File: src/rtl/pipe_hazard_ctrl_if.sv
// Hazard-control bundle: pipeline status flowing into pipe_hazard_ctrl and the
// pause / clear / kill controls it returns to the pipeline register block.
interface pipe_hazard_ctrl_if;
  logic       id_valid;
  logic [4:0] id_rs1;
  logic [4:0] id_rs2;
  logic       id_use_rs1;
  logic       id_use_rs2;
  logic       de_valid;
  logic       de_is_load;
  logic       de_is_muldiv;
  logic [4:0] de_dst;
  logic       md_done;
  logic       el_valid;
  logic       el_is_mem;
  logic       el_taken;
  logic       lsu_mem_ack;
  logic       trap_req;

  logic       pause_ifu;
  logic       pause_dfu;
  logic       pause_exu;
  logic       pause_lsu;
  logic       pause_wbu;
  logic       clear_id;
  logic       clear_de;
  logic       clear_el;
  logic       clear_lw;
  logic       clear_all;
  logic       clear_before_lw;
  logic       id_clk_en;
  logic       de_clk_en;
  logic       el_clk_en;
  logic       lw_clk_en;
  logic       md_kill;
  logic       lsu_timeout_err;
  logic [2:0] ctrl_state;

  // master: pipeline side reporting status; slave: the hazard controller
  modport master (
    output id_valid, id_rs1, id_rs2, id_use_rs1, id_use_rs2,
           de_valid, de_is_load, de_is_muldiv, de_dst, md_done,
           el_valid, el_is_mem, el_taken, lsu_mem_ack, trap_req,
    input  pause_ifu, pause_dfu, pause_exu, pause_lsu, pause_wbu,
           clear_id, clear_de, clear_el, clear_lw, clear_all, clear_before_lw,
           id_clk_en, de_clk_en, el_clk_en, lw_clk_en,
           md_kill, lsu_timeout_err, ctrl_state
  );

  modport slave (
    input  id_valid, id_rs1, id_rs2, id_use_rs1, id_use_rs2,
           de_valid, de_is_load, de_is_muldiv, de_dst, md_done,
           el_valid, el_is_mem, el_taken, lsu_mem_ack, trap_req,
    output pause_ifu, pause_dfu, pause_exu, pause_lsu, pause_wbu,
           clear_id, clear_de, clear_el, clear_lw, clear_all, clear_before_lw,
           id_clk_en, de_clk_en, el_clk_en, lw_clk_en,
           md_kill, lsu_timeout_err, ctrl_state
  );
endinterface

File: src/rtl/pipe_hazard_ctrl.sv
// Pipeline hazard controller: load-use, mul/div, memory-wait, branch and trap.
// Define PIPE_CTRL_LSU_TIMEOUT_EN to build the memory wait counter and timeout.
module pipe_hazard_ctrl #(
  parameter int unsigned LOAD_USE_BUBBLES = 1,
  parameter int unsigned LSU_TIMEOUT      = 255
) (
  input logic             core_clk,
  input logic             core_rst,
  pipe_hazard_ctrl_if.slave hz
);

  typedef enum logic [2:0] {
    RUN      = 3'd0,
    LU_STALL = 3'd1,
    MD_WAIT  = 3'd2,
    MEM_WAIT = 3'd3,
    TRAP     = 3'd4
  } state_e;

  if (LOAD_USE_BUBBLES < 1 || LOAD_USE_BUBBLES > 7) begin : g_bad_bubbles
    $error("LOAD_USE_BUBBLES out of range 1..7");
  end
  if (LSU_TIMEOUT < 1 || LSU_TIMEOUT > 1023) begin : g_bad_timeout
    $error("LSU_TIMEOUT out of range 1..1023");
  end

  state_e     state_q, state_d;
  logic [2:0] lu_cnt_q, lu_cnt_d;
  logic [3:0] clk_en_q, clk_en_d;

  logic lu_haz, md_haz, mem_haz, br_taken;
  logic mem_act, md_act, lu_act;
  logic stall_dfu, stall_exu, stall_lsu;
  logic clear_all_c, clear_before_lw_c, md_kill_c;
  logic mem_stall;
  logic timeout_err;
  logic live;

  assign lu_haz = hz.de_valid & hz.de_is_load & (hz.de_dst != 5'd0) & hz.id_valid &
                  ((hz.id_use_rs1 & (hz.id_rs1 == hz.de_dst)) |
                   (hz.id_use_rs2 & (hz.id_rs2 == hz.de_dst)));
  assign md_haz   = hz.de_valid & hz.de_is_muldiv & ~hz.md_done;
  assign mem_haz  = hz.el_valid & hz.el_is_mem & ~hz.lsu_mem_ack;
  assign br_taken = hz.el_valid & hz.el_taken;

  // Inside a wait state the hold depends only on its completion input.
  assign mem_act = (state_q == MEM_WAIT) ? ~hz.lsu_mem_ack : mem_haz;
  assign md_act  = (state_q == MD_WAIT)  ? ~hz.md_done     : md_haz;
  assign lu_act  = (state_q == LU_STALL) | lu_haz;

  always_comb begin
    state_d           = state_q;
    lu_cnt_d          = lu_cnt_q;
    stall_dfu         = 1'b0;
    stall_exu         = 1'b0;
    stall_lsu         = 1'b0;
    clear_all_c       = 1'b0;
    clear_before_lw_c = 1'b0;
    md_kill_c         = 1'b0;
    mem_stall         = 1'b0;
    if (hz.trap_req || timeout_err) begin
      clear_all_c = 1'b1;
      state_d     = TRAP;
      lu_cnt_d    = '0;
    end else if (state_q == TRAP) begin
      state_d = RUN;
    end else if (mem_act) begin
      stall_lsu = 1'b1;
      mem_stall = 1'b1;
      state_d   = MEM_WAIT;
      lu_cnt_d  = '0;
    end else if (br_taken) begin
      clear_before_lw_c = 1'b1;
      md_kill_c         = (state_q == MD_WAIT);
      state_d           = RUN;
      lu_cnt_d          = '0;
    end else if (md_act) begin
      stall_exu = 1'b1;
      state_d   = MD_WAIT;
      lu_cnt_d  = '0;
    end else if (lu_act) begin
      stall_dfu = 1'b1;
      if (state_q == LU_STALL) begin
        lu_cnt_d = lu_cnt_q - 3'd1;
        state_d  = (lu_cnt_q == 3'd1) ? RUN : LU_STALL;
      end else if (LOAD_USE_BUBBLES > 1) begin
        lu_cnt_d = 3'(LOAD_USE_BUBBLES - 1);
        state_d  = LU_STALL;
      end else begin
        state_d = RUN;
      end
    end else begin
      state_d = RUN;
    end
  end

`ifdef PIPE_CTRL_LSU_TIMEOUT_EN
  logic [9:0] wait_cnt_q, wait_cnt_d;
  logic       timeout_q, timeout_d;

  // Counter saturates at the limit; the flag fires the following cycle.
  always_comb begin
    wait_cnt_d = '0;
    timeout_d  = 1'b0;
    if (mem_stall) begin
      if (wait_cnt_q == 10'(LSU_TIMEOUT)) begin
        timeout_d  = 1'b1;
        wait_cnt_d = wait_cnt_q;
      end else begin
        wait_cnt_d = wait_cnt_q + 10'd1;
      end
    end
  end

  always_ff @(posedge core_clk or posedge core_rst) begin
    if (core_rst) begin
      wait_cnt_q <= '0;
      timeout_q  <= 1'b0;
    end else begin
      wait_cnt_q <= wait_cnt_d;
      timeout_q  <= timeout_d;
    end
  end

  assign timeout_err = timeout_q;
`else
  assign timeout_err = 1'b0;
`endif

  assign clk_en_d = '1;

  always_ff @(posedge core_clk or posedge core_rst) begin
    if (core_rst) begin
      state_q  <= RUN;
      lu_cnt_q <= '0;
      clk_en_q <= '0;
    end else begin
      state_q  <= state_d;
      lu_cnt_q <= lu_cnt_d;
      clk_en_q <= clk_en_d;
    end
  end

  // Mealy outputs are gated so reset silences them even with hazards present.
  assign live = ~core_rst;

  assign hz.pause_wbu       = 1'b0;
  assign hz.pause_lsu       = live & stall_lsu;
  assign hz.pause_exu       = live & (stall_lsu | stall_exu);
  assign hz.pause_dfu       = live & (stall_lsu | stall_exu | stall_dfu);
  assign hz.pause_ifu       = live & (stall_lsu | stall_exu | stall_dfu);
  assign hz.clear_id        = 1'b0;
  assign hz.clear_de        = 1'b0;
  assign hz.clear_el        = 1'b0;
  assign hz.clear_lw        = 1'b0;
  assign hz.clear_all       = live & clear_all_c;
  assign hz.clear_before_lw = live & clear_before_lw_c;
  assign hz.md_kill         = live & md_kill_c;
  assign hz.lsu_timeout_err = timeout_err;
  assign hz.id_clk_en       = clk_en_q[3];
  assign hz.de_clk_en       = clk_en_q[2];
  assign hz.el_clk_en       = clk_en_q[1];
  assign hz.lw_clk_en       = clk_en_q[0];
  assign hz.ctrl_state      = state_q;

endmodule

File: src/flat_wrapper.sv
// flat-port wrapper written by rule: the top's interface ports become plain ports
module pipe_hazard_ctrl_flat 
#(
  parameter int unsigned LOAD_USE_BUBBLES = 1,
  parameter int unsigned LSU_TIMEOUT      = 255
)
  (core_clk, core_rst, hz_id_valid, hz_id_rs1, hz_id_rs2, hz_id_use_rs1, hz_id_use_rs2, hz_de_valid, hz_de_is_load, hz_de_is_muldiv, hz_de_dst, hz_md_done, hz_el_valid, hz_el_is_mem, hz_el_taken, hz_lsu_mem_ack, hz_trap_req, hz_pause_ifu, hz_pause_dfu, hz_pause_exu, hz_pause_lsu, hz_pause_wbu, hz_clear_id, hz_clear_de, hz_clear_el, hz_clear_lw, hz_clear_all, hz_clear_before_lw, hz_id_clk_en, hz_de_clk_en, hz_el_clk_en, hz_lw_clk_en, hz_md_kill, hz_lsu_timeout_err, hz_ctrl_state);
  pipe_hazard_ctrl_if hz_i ();
  input logic core_clk;
  input logic core_rst;
  input wire logic [$bits(hz_i.id_valid)-1:0] hz_id_valid;
  input wire logic [$bits(hz_i.id_rs1)-1:0] hz_id_rs1;
  input wire logic [$bits(hz_i.id_rs2)-1:0] hz_id_rs2;
  input wire logic [$bits(hz_i.id_use_rs1)-1:0] hz_id_use_rs1;
  input wire logic [$bits(hz_i.id_use_rs2)-1:0] hz_id_use_rs2;
  input wire logic [$bits(hz_i.de_valid)-1:0] hz_de_valid;
  input wire logic [$bits(hz_i.de_is_load)-1:0] hz_de_is_load;
  input wire logic [$bits(hz_i.de_is_muldiv)-1:0] hz_de_is_muldiv;
  input wire logic [$bits(hz_i.de_dst)-1:0] hz_de_dst;
  input wire logic [$bits(hz_i.md_done)-1:0] hz_md_done;
  input wire logic [$bits(hz_i.el_valid)-1:0] hz_el_valid;
  input wire logic [$bits(hz_i.el_is_mem)-1:0] hz_el_is_mem;
  input wire logic [$bits(hz_i.el_taken)-1:0] hz_el_taken;
  input wire logic [$bits(hz_i.lsu_mem_ack)-1:0] hz_lsu_mem_ack;
  input wire logic [$bits(hz_i.trap_req)-1:0] hz_trap_req;
  output wire logic [$bits(hz_i.pause_ifu)-1:0] hz_pause_ifu;
  output wire logic [$bits(hz_i.pause_dfu)-1:0] hz_pause_dfu;
  output wire logic [$bits(hz_i.pause_exu)-1:0] hz_pause_exu;
  output wire logic [$bits(hz_i.pause_lsu)-1:0] hz_pause_lsu;
  output wire logic [$bits(hz_i.pause_wbu)-1:0] hz_pause_wbu;
  output wire logic [$bits(hz_i.clear_id)-1:0] hz_clear_id;
  output wire logic [$bits(hz_i.clear_de)-1:0] hz_clear_de;
  output wire logic [$bits(hz_i.clear_el)-1:0] hz_clear_el;
  output wire logic [$bits(hz_i.clear_lw)-1:0] hz_clear_lw;
  output wire logic [$bits(hz_i.clear_all)-1:0] hz_clear_all;
  output wire logic [$bits(hz_i.clear_before_lw)-1:0] hz_clear_before_lw;
  output wire logic [$bits(hz_i.id_clk_en)-1:0] hz_id_clk_en;
  output wire logic [$bits(hz_i.de_clk_en)-1:0] hz_de_clk_en;
  output wire logic [$bits(hz_i.el_clk_en)-1:0] hz_el_clk_en;
  output wire logic [$bits(hz_i.lw_clk_en)-1:0] hz_lw_clk_en;
  output wire logic [$bits(hz_i.md_kill)-1:0] hz_md_kill;
  output wire logic [$bits(hz_i.lsu_timeout_err)-1:0] hz_lsu_timeout_err;
  output wire logic [$bits(hz_i.ctrl_state)-1:0] hz_ctrl_state;
  assign hz_i.id_valid = hz_id_valid;
  assign hz_i.id_rs1 = hz_id_rs1;
  assign hz_i.id_rs2 = hz_id_rs2;
  assign hz_i.id_use_rs1 = hz_id_use_rs1;
  assign hz_i.id_use_rs2 = hz_id_use_rs2;
  assign hz_i.de_valid = hz_de_valid;
  assign hz_i.de_is_load = hz_de_is_load;
  assign hz_i.de_is_muldiv = hz_de_is_muldiv;
  assign hz_i.de_dst = hz_de_dst;
  assign hz_i.md_done = hz_md_done;
  assign hz_i.el_valid = hz_el_valid;
  assign hz_i.el_is_mem = hz_el_is_mem;
  assign hz_i.el_taken = hz_el_taken;
  assign hz_i.lsu_mem_ack = hz_lsu_mem_ack;
  assign hz_i.trap_req = hz_trap_req;
  assign hz_pause_ifu = hz_i.pause_ifu;
  assign hz_pause_dfu = hz_i.pause_dfu;
  assign hz_pause_exu = hz_i.pause_exu;
  assign hz_pause_lsu = hz_i.pause_lsu;
  assign hz_pause_wbu = hz_i.pause_wbu;
  assign hz_clear_id = hz_i.clear_id;
  assign hz_clear_de = hz_i.clear_de;
  assign hz_clear_el = hz_i.clear_el;
  assign hz_clear_lw = hz_i.clear_lw;
  assign hz_clear_all = hz_i.clear_all;
  assign hz_clear_before_lw = hz_i.clear_before_lw;
  assign hz_id_clk_en = hz_i.id_clk_en;
  assign hz_de_clk_en = hz_i.de_clk_en;
  assign hz_el_clk_en = hz_i.el_clk_en;
  assign hz_lw_clk_en = hz_i.lw_clk_en;
  assign hz_md_kill = hz_i.md_kill;
  assign hz_lsu_timeout_err = hz_i.lsu_timeout_err;
  assign hz_ctrl_state = hz_i.ctrl_state;
  pipe_hazard_ctrl #(.LOAD_USE_BUBBLES(LOAD_USE_BUBBLES), .LSU_TIMEOUT(LSU_TIMEOUT)) u_core (.core_clk(core_clk), .core_rst(core_rst), .hz(hz_i));
endmodule
File: config.mk
export PLATFORM = asap7
export DESIGN_NAME = pipe_hazard_ctrl_flat
export DESIGN_NICKNAME = d
export VERILOG_FILES = /design/src/rtl/pipe_hazard_ctrl_if.sv /design/src/rtl/pipe_hazard_ctrl.sv /design/src/flat_wrapper.sv
export SDC_FILE = /design/constraint.sdc
export NUM_CORES = 1
export LEC_CHECK = 0
export BUFFER_PORTS_ARGS = -buffer_cell BUFx4_ASAP7_75t_R
export CAP_MARGIN = 10
export CORE_UTILIZATION = 40
export CORNER = WC
export DETAILED_ROUTE_END_ITERATION = 7
export GPL_ROUTABILITY_DRIVEN = 0
export PLACE_DENSITY = 0.84
export SLEW_MARGIN = 20
export SYNTH_ARGS = -nofsm -noshare
export SYNTH_HDL_FRONTEND = slang
export SYNTH_SLANG_ARGS = --single-unit
File: constraint.sdc
# times in ps, capacitances in fF
create_clock -name core_clk -period 1160 [get_ports core_clk]
set_input_delay 58 -clock core_clk [delete_from_list [all_inputs] [get_ports core_clk]]
set_output_delay 58 -clock core_clk [all_outputs]
set_load 0.5 [all_outputs]
# Word-level counts from Yosys, hierarchy flattened
# Cells that the tools add are included.
# classes
addsub,1
n_mux,40
n_reduce_logical,4
n_eq_ne,8
n_bitwise,24
# ops
cell,n
3-bit two-way mux,14
1-bit two-way mux,26
1-bit bitwise AND,17
5-bit nonzero test,3
5-bit == test,2
"3-bit by 1-bit == test with 1-bit output, second input constant",2
"3-bit by 2-bit == test with 1-bit output, second input constant",2
1-bit OR,4
"3-bit == test, second input constant",1
1-bit inverter,3
3-bit AND reduction,1
"3-bit by 1-bit subtractor with 3-bit output, second input constant",1
"2-bit != test, second input constant",1
# totals
inputBits,29
register_bits,7
elab_cells,80
output_inout_bits,20

# Logic depth before layout (Yosys ltp)
# logic_depth
depth_word,13
mapped_depth,6
mapped_depth_nobuf,5

# Worst setup path after synthesis
# Ideal clock, no wire load.
# synth_path
path_kind,register -> output
start,reg u_core.state_q[0] (netlist: u_core.hz.ctrl_state[0])
end,out hz_pause_ifu
n_path_buf,1
arrival_time_ps,377.4
t_required_ps,1102.0
path_stages_with_launch,7
setup_slack_ps,724.6
cell_sequence,DFFASRHQNx1 NOR2x1 AO33x2 AOI221x1 AND3x1 AO211x2 BUFx2
# synth_via
elab_chain_len,10
word_cells_on_any_way,24
cone_classes,eq/ne (4); mux (16); bitwise (4)
# synth_lines
item,line_no,rtl
start: declaration,pipe_hazard_ctrl.sv:27,"state_e state_q, state_d;"
start signal: assignment,pipe_hazard_ctrl.sv:138,state_q <= state_d;
3-bit by 2-bit == test with 1-bit output or 3-bit by 1-bit == test with 1-bit output (tied branches),"pipe_hazard_ctrl.sv:48, pipe_hazard_ctrl.sv:49",
1-bit two-way mux or 1-bit OR (tied branches),"pipe_hazard_ctrl.sv:48, pipe_hazard_ctrl.sv:49",
1-bit two-way mux (on tied branches),"pipe_hazard_ctrl.sv:77, pipe_hazard_ctrl.sv:81",
1-bit two-way mux (on tied branches),"pipe_hazard_ctrl.sv:72, pipe_hazard_ctrl.sv:77",
1-bit two-way mux (on tied branches),"pipe_hazard_ctrl.sv:67, pipe_hazard_ctrl.sv:72",
1-bit two-way mux (on tied branches),"pipe_hazard_ctrl.sv:65, pipe_hazard_ctrl.sv:67",
1-bit two-way mux (on tied branches),"pipe_hazard_ctrl.sv:61, pipe_hazard_ctrl.sv:65",
1-bit OR or 1-bit two-way mux (tied branches),-,
1-bit OR *,-,
1-bit bitwise AND *,-,
end: declaration,flat_wrapper.sv:26,output wire logic [$bits(hz_i.pause_ifu)-1:0] hz_pause_ifu;
# Mark *: on every way between the ends. The rest lies on a longest branch, timed or not.

# Worst setup path in the final report
# layout_path
start,reg u_core.state_q[0] (netlist: u_core.hz.ctrl_state[0])
end,out hz_pause_ifu
# layout_via
elab_chain_len,10
word_cells_on_any_way,24
cone_classes,eq/ne (4); mux (16); bitwise (4)
# layout_lines
item,line_no,rtl
3-bit by 2-bit == test with 1-bit output or 3-bit by 1-bit == test with 1-bit output (tied branches),"pipe_hazard_ctrl.sv:48, pipe_hazard_ctrl.sv:49",
1-bit two-way mux or 1-bit OR (tied branches),"pipe_hazard_ctrl.sv:48, pipe_hazard_ctrl.sv:49",
1-bit two-way mux (on tied branches),"pipe_hazard_ctrl.sv:77, pipe_hazard_ctrl.sv:81",
1-bit two-way mux (on tied branches),"pipe_hazard_ctrl.sv:72, pipe_hazard_ctrl.sv:77",
1-bit two-way mux (on tied branches),"pipe_hazard_ctrl.sv:67, pipe_hazard_ctrl.sv:72",
1-bit two-way mux (on tied branches),"pipe_hazard_ctrl.sv:65, pipe_hazard_ctrl.sv:67",
1-bit two-way mux (on tied branches),"pipe_hazard_ctrl.sv:61, pipe_hazard_ctrl.sv:65",
1-bit OR or 1-bit two-way mux (tied branches),"pipe_hazard_ctrl.sv:151, pipe_hazard_ctrl.sv:61",
1-bit OR *,pipe_hazard_ctrl.sv:151,assign hz.pause_ifu = live & (stall_lsu | stall_exu | stall_dfu);
1-bit bitwise AND *,pipe_hazard_ctrl.sv:151,
# Marked as above.

==> impl_metrics.yaml <==
synth:
  syn_area_per_cell_um2: 0.118
  ys_ff_latch: 7
  netlist_instances: 88
  synth_area_um2: 10.4
  ys_warn_count: 1
  synth_cell_types: 28
  ys_seq_area_frac: 0.255
global_routing:
  grt_max_degree: 9
  grt_overflow_total: 0
  grt_pass1_vias: 1030
  grt_usage: 0.0651
  grt_pass1_wl_um: 416
worst_setup_path:
  cp_max_fo: 8
  worstPathRequired_ps: 1102
  worstSetupPathType: "reg2out"
  worstSetupStartpointType: "flip-flop"
  end_kind: "output port"
  worstPathArrival_ps: 475
placed_design:
  dp_hpwl_um: 227
  io_buffer_count: 42
clocking:
  clock-sinks: 7
  cts_resized: 0
  numCtsBuffers: 3
  clk_pin_slew_ps: 22
  cts_root_buf: "BUFx2"
  cts_max_level: 1
  clk_latency_ps: 55
  holdBufCountCts: 0
  cts_setup_buffers: 0
  clock_path_buffers: 2
  cts_tree: "done"
detailed_routing:
  drtIter0Drc: 21
  dr.pass1.iters: 2
  top_layer: "M5"
  ant_nets: 0
  wirelength_m2_um: 75
  wl_per_cell_um: 1.45
  routed_wl_um: 250
  drc: 0
  routed_via_density: 5.44
  vias: 935
  route.m4.wl_um: 33
  wl_m3_um: 119
finish:
  layout_commonest_cell: "BUFx4"
  final_nets: 166
  syn_to_final_growth_pct: 52.2
  drive_gt1_frac: 0.551
  mostFrequentLayoutCells: "42 x BUFx4, 14 x INVx1, 8 x AND3x1, 8 x OA21x2, 8 x TIEHIx1"
  diodes: 0
floorplan:
  placement_rows: 18
  fp.dieH_um: 7.10
  initial_core_util: 0.426
  core_um2: 24.4
  io_pins: 49
  fp.dieW_um: 7.10
  die-area_um2: 50.4
sta:
  fmax_mhz: 1880
  final_max_slew_viol_count: 0
  worstMarginPinSlew_ps: 116
  period_minus_slack_ps: 533
  rsz0062_at_grt: "no"
  final-hold-violation-count: 0
  final.setup.tns_ps: 0
  fin_crit_sh: 0.459
  clock_skew_ps: 2.99
  slew_headroom: 0.638
  setup-violations-final: 0
power_and_ir_drop:
  finalPower_w: 0.0000150
  peakVddDrop_mv: 0.621
  powerDensity_nw_per_um2: 948
  p_leak_nw: 199
min_path:
  hold_class: "in2reg"
run_status:
  outcome: "complete, no violations"
flow_run:
  drv_cap: 0
==> final timing paths <==
| path | to | startpoint | cells past startpoint | slack [ps] |
|---|---|---|---|---|
| min in group asynchronous | u_core.hz.ctrl_state[2]$_DFF_PP0_ | core_rst | 2 | 38 |
| max in group asynchronous | u_core.lu_cnt_q[0]$_DFFE_PP0P_ | core_rst | 2 | 1093 |
| min reg2reg | u_core.lu_cnt_q[0]$_DFFE_PP0P_ | u_core.lu_cnt_q[0]$_DFFE_PP0P_ | 2 | 137 |
| max | hz_pause_ifu | u_core.hz.ctrl_state[0]$_DFF_PP0_ | 6 | 627 |
| max reg2reg | u_core.lu_cnt_q[0]$_DFFE_PP0P_ | u_core.hz.ctrl_state[0]$_DFF_PP0_ | 5 | 751 |
| min | u_core.hz.ctrl_state[2]$_DFF_PP0_ | hz_trap_req | 1 | 23 |
==> layout make-up <==
cell class / count / area [µm²]
Tie cell: 14 / 0.612
Clock buffer: 4 / 0.292
Timing Repair Buffer: 42 / 4.29
Tap cell: 36 / 1.05
Multi-Input combinational cell: 53 / 6.17
Sequential cell: 7 / 2.65
Inverter: 16 / 0.758
Fill cell: 139 / 8.59
==> cell usage after synthesis (all sizes together) <==
cell type,count,share of area
AOI22,2,0.028
OR3,1,0.0084
AO21,1,0.0084
XNOR2,7,0.11
AO33,1,0.014
AO32,2,0.024
OA211,4,0.045
NOR3,1,0.015
INV,16,0.073
NOR2,4,0.034
AO211,1,0.022
AOI221,1,0.020
AND2,3,0.025
OR4,1,0.0098
OA222,1,0.017
DFFASRHQN,7,0.26
TIELO,1,0.0042
AND4,4,0.041
OA21,8,0.079
AND3,8,0.067
TIEHI,1,0.0042
BUF,10,0.070
OR5,1,0.011
NAND2,2,0.017
==> sequential cells by signal, summed over array words and instances (netlist names) <==
register              count
u_core.hz.ctrl_state      3
u_core.clk_en_q           1
u_core.lu_cnt_q           3
==> worst max-delay path, cell delays in order, from the launching register on <==
cell and delay [ps]:
DFFASRHQNx1 112, NOR2x1 32, AO33x2 74, AOI221x1 66, AND3x1 58, AO211x2 42
BUFx4 34
==> layer usage <==
layer,vias to the layer above,GRT usage
M7,-,0
M6,0,0
M5,0,0.0367
M4,27,0.0459
M3,73,0.127
M2,455,0.112
M1,380,-
==> per-stage QoR <==
stage | worst slack, ps | std cells | cell area [µm²] | hold WS, ps | util
floorplan | 725 | 100 | 10.9 | 39.1 | -
global placement | 702 | 168 | 15.5 | 84.8 | 0.636
detailed placement | 690 | 168 | 15.5 | 85.1 | 0.636
CTS | 625 | 172 | 15.8 | 21.5 | 0.648
global route | 611 | 172 | 15.8 | 20.8 | 0.648
finish | 627 | 172 | 15.8 | 23.0 | 0.648
==> cells by family after synthesis <==
logic type | synth area share
AOI/OAI and AO/OA | 0.257
xor gates and xnor gates | 0.108
buffers and inverters | 0.143
DFF | 0.255
other | 0.00842
and+or+nand+nor | 0.229
==> report_power, final <==
group	switching [W]	internal [W]
Combinational	0.00000240	0.00000381
Sequential	0.000000161	0.00000368
Clock	0.00000204	0.00000269
Total	0.00000461	0.0000102
No activity file was read; power rests on OpenSTA's default activity.
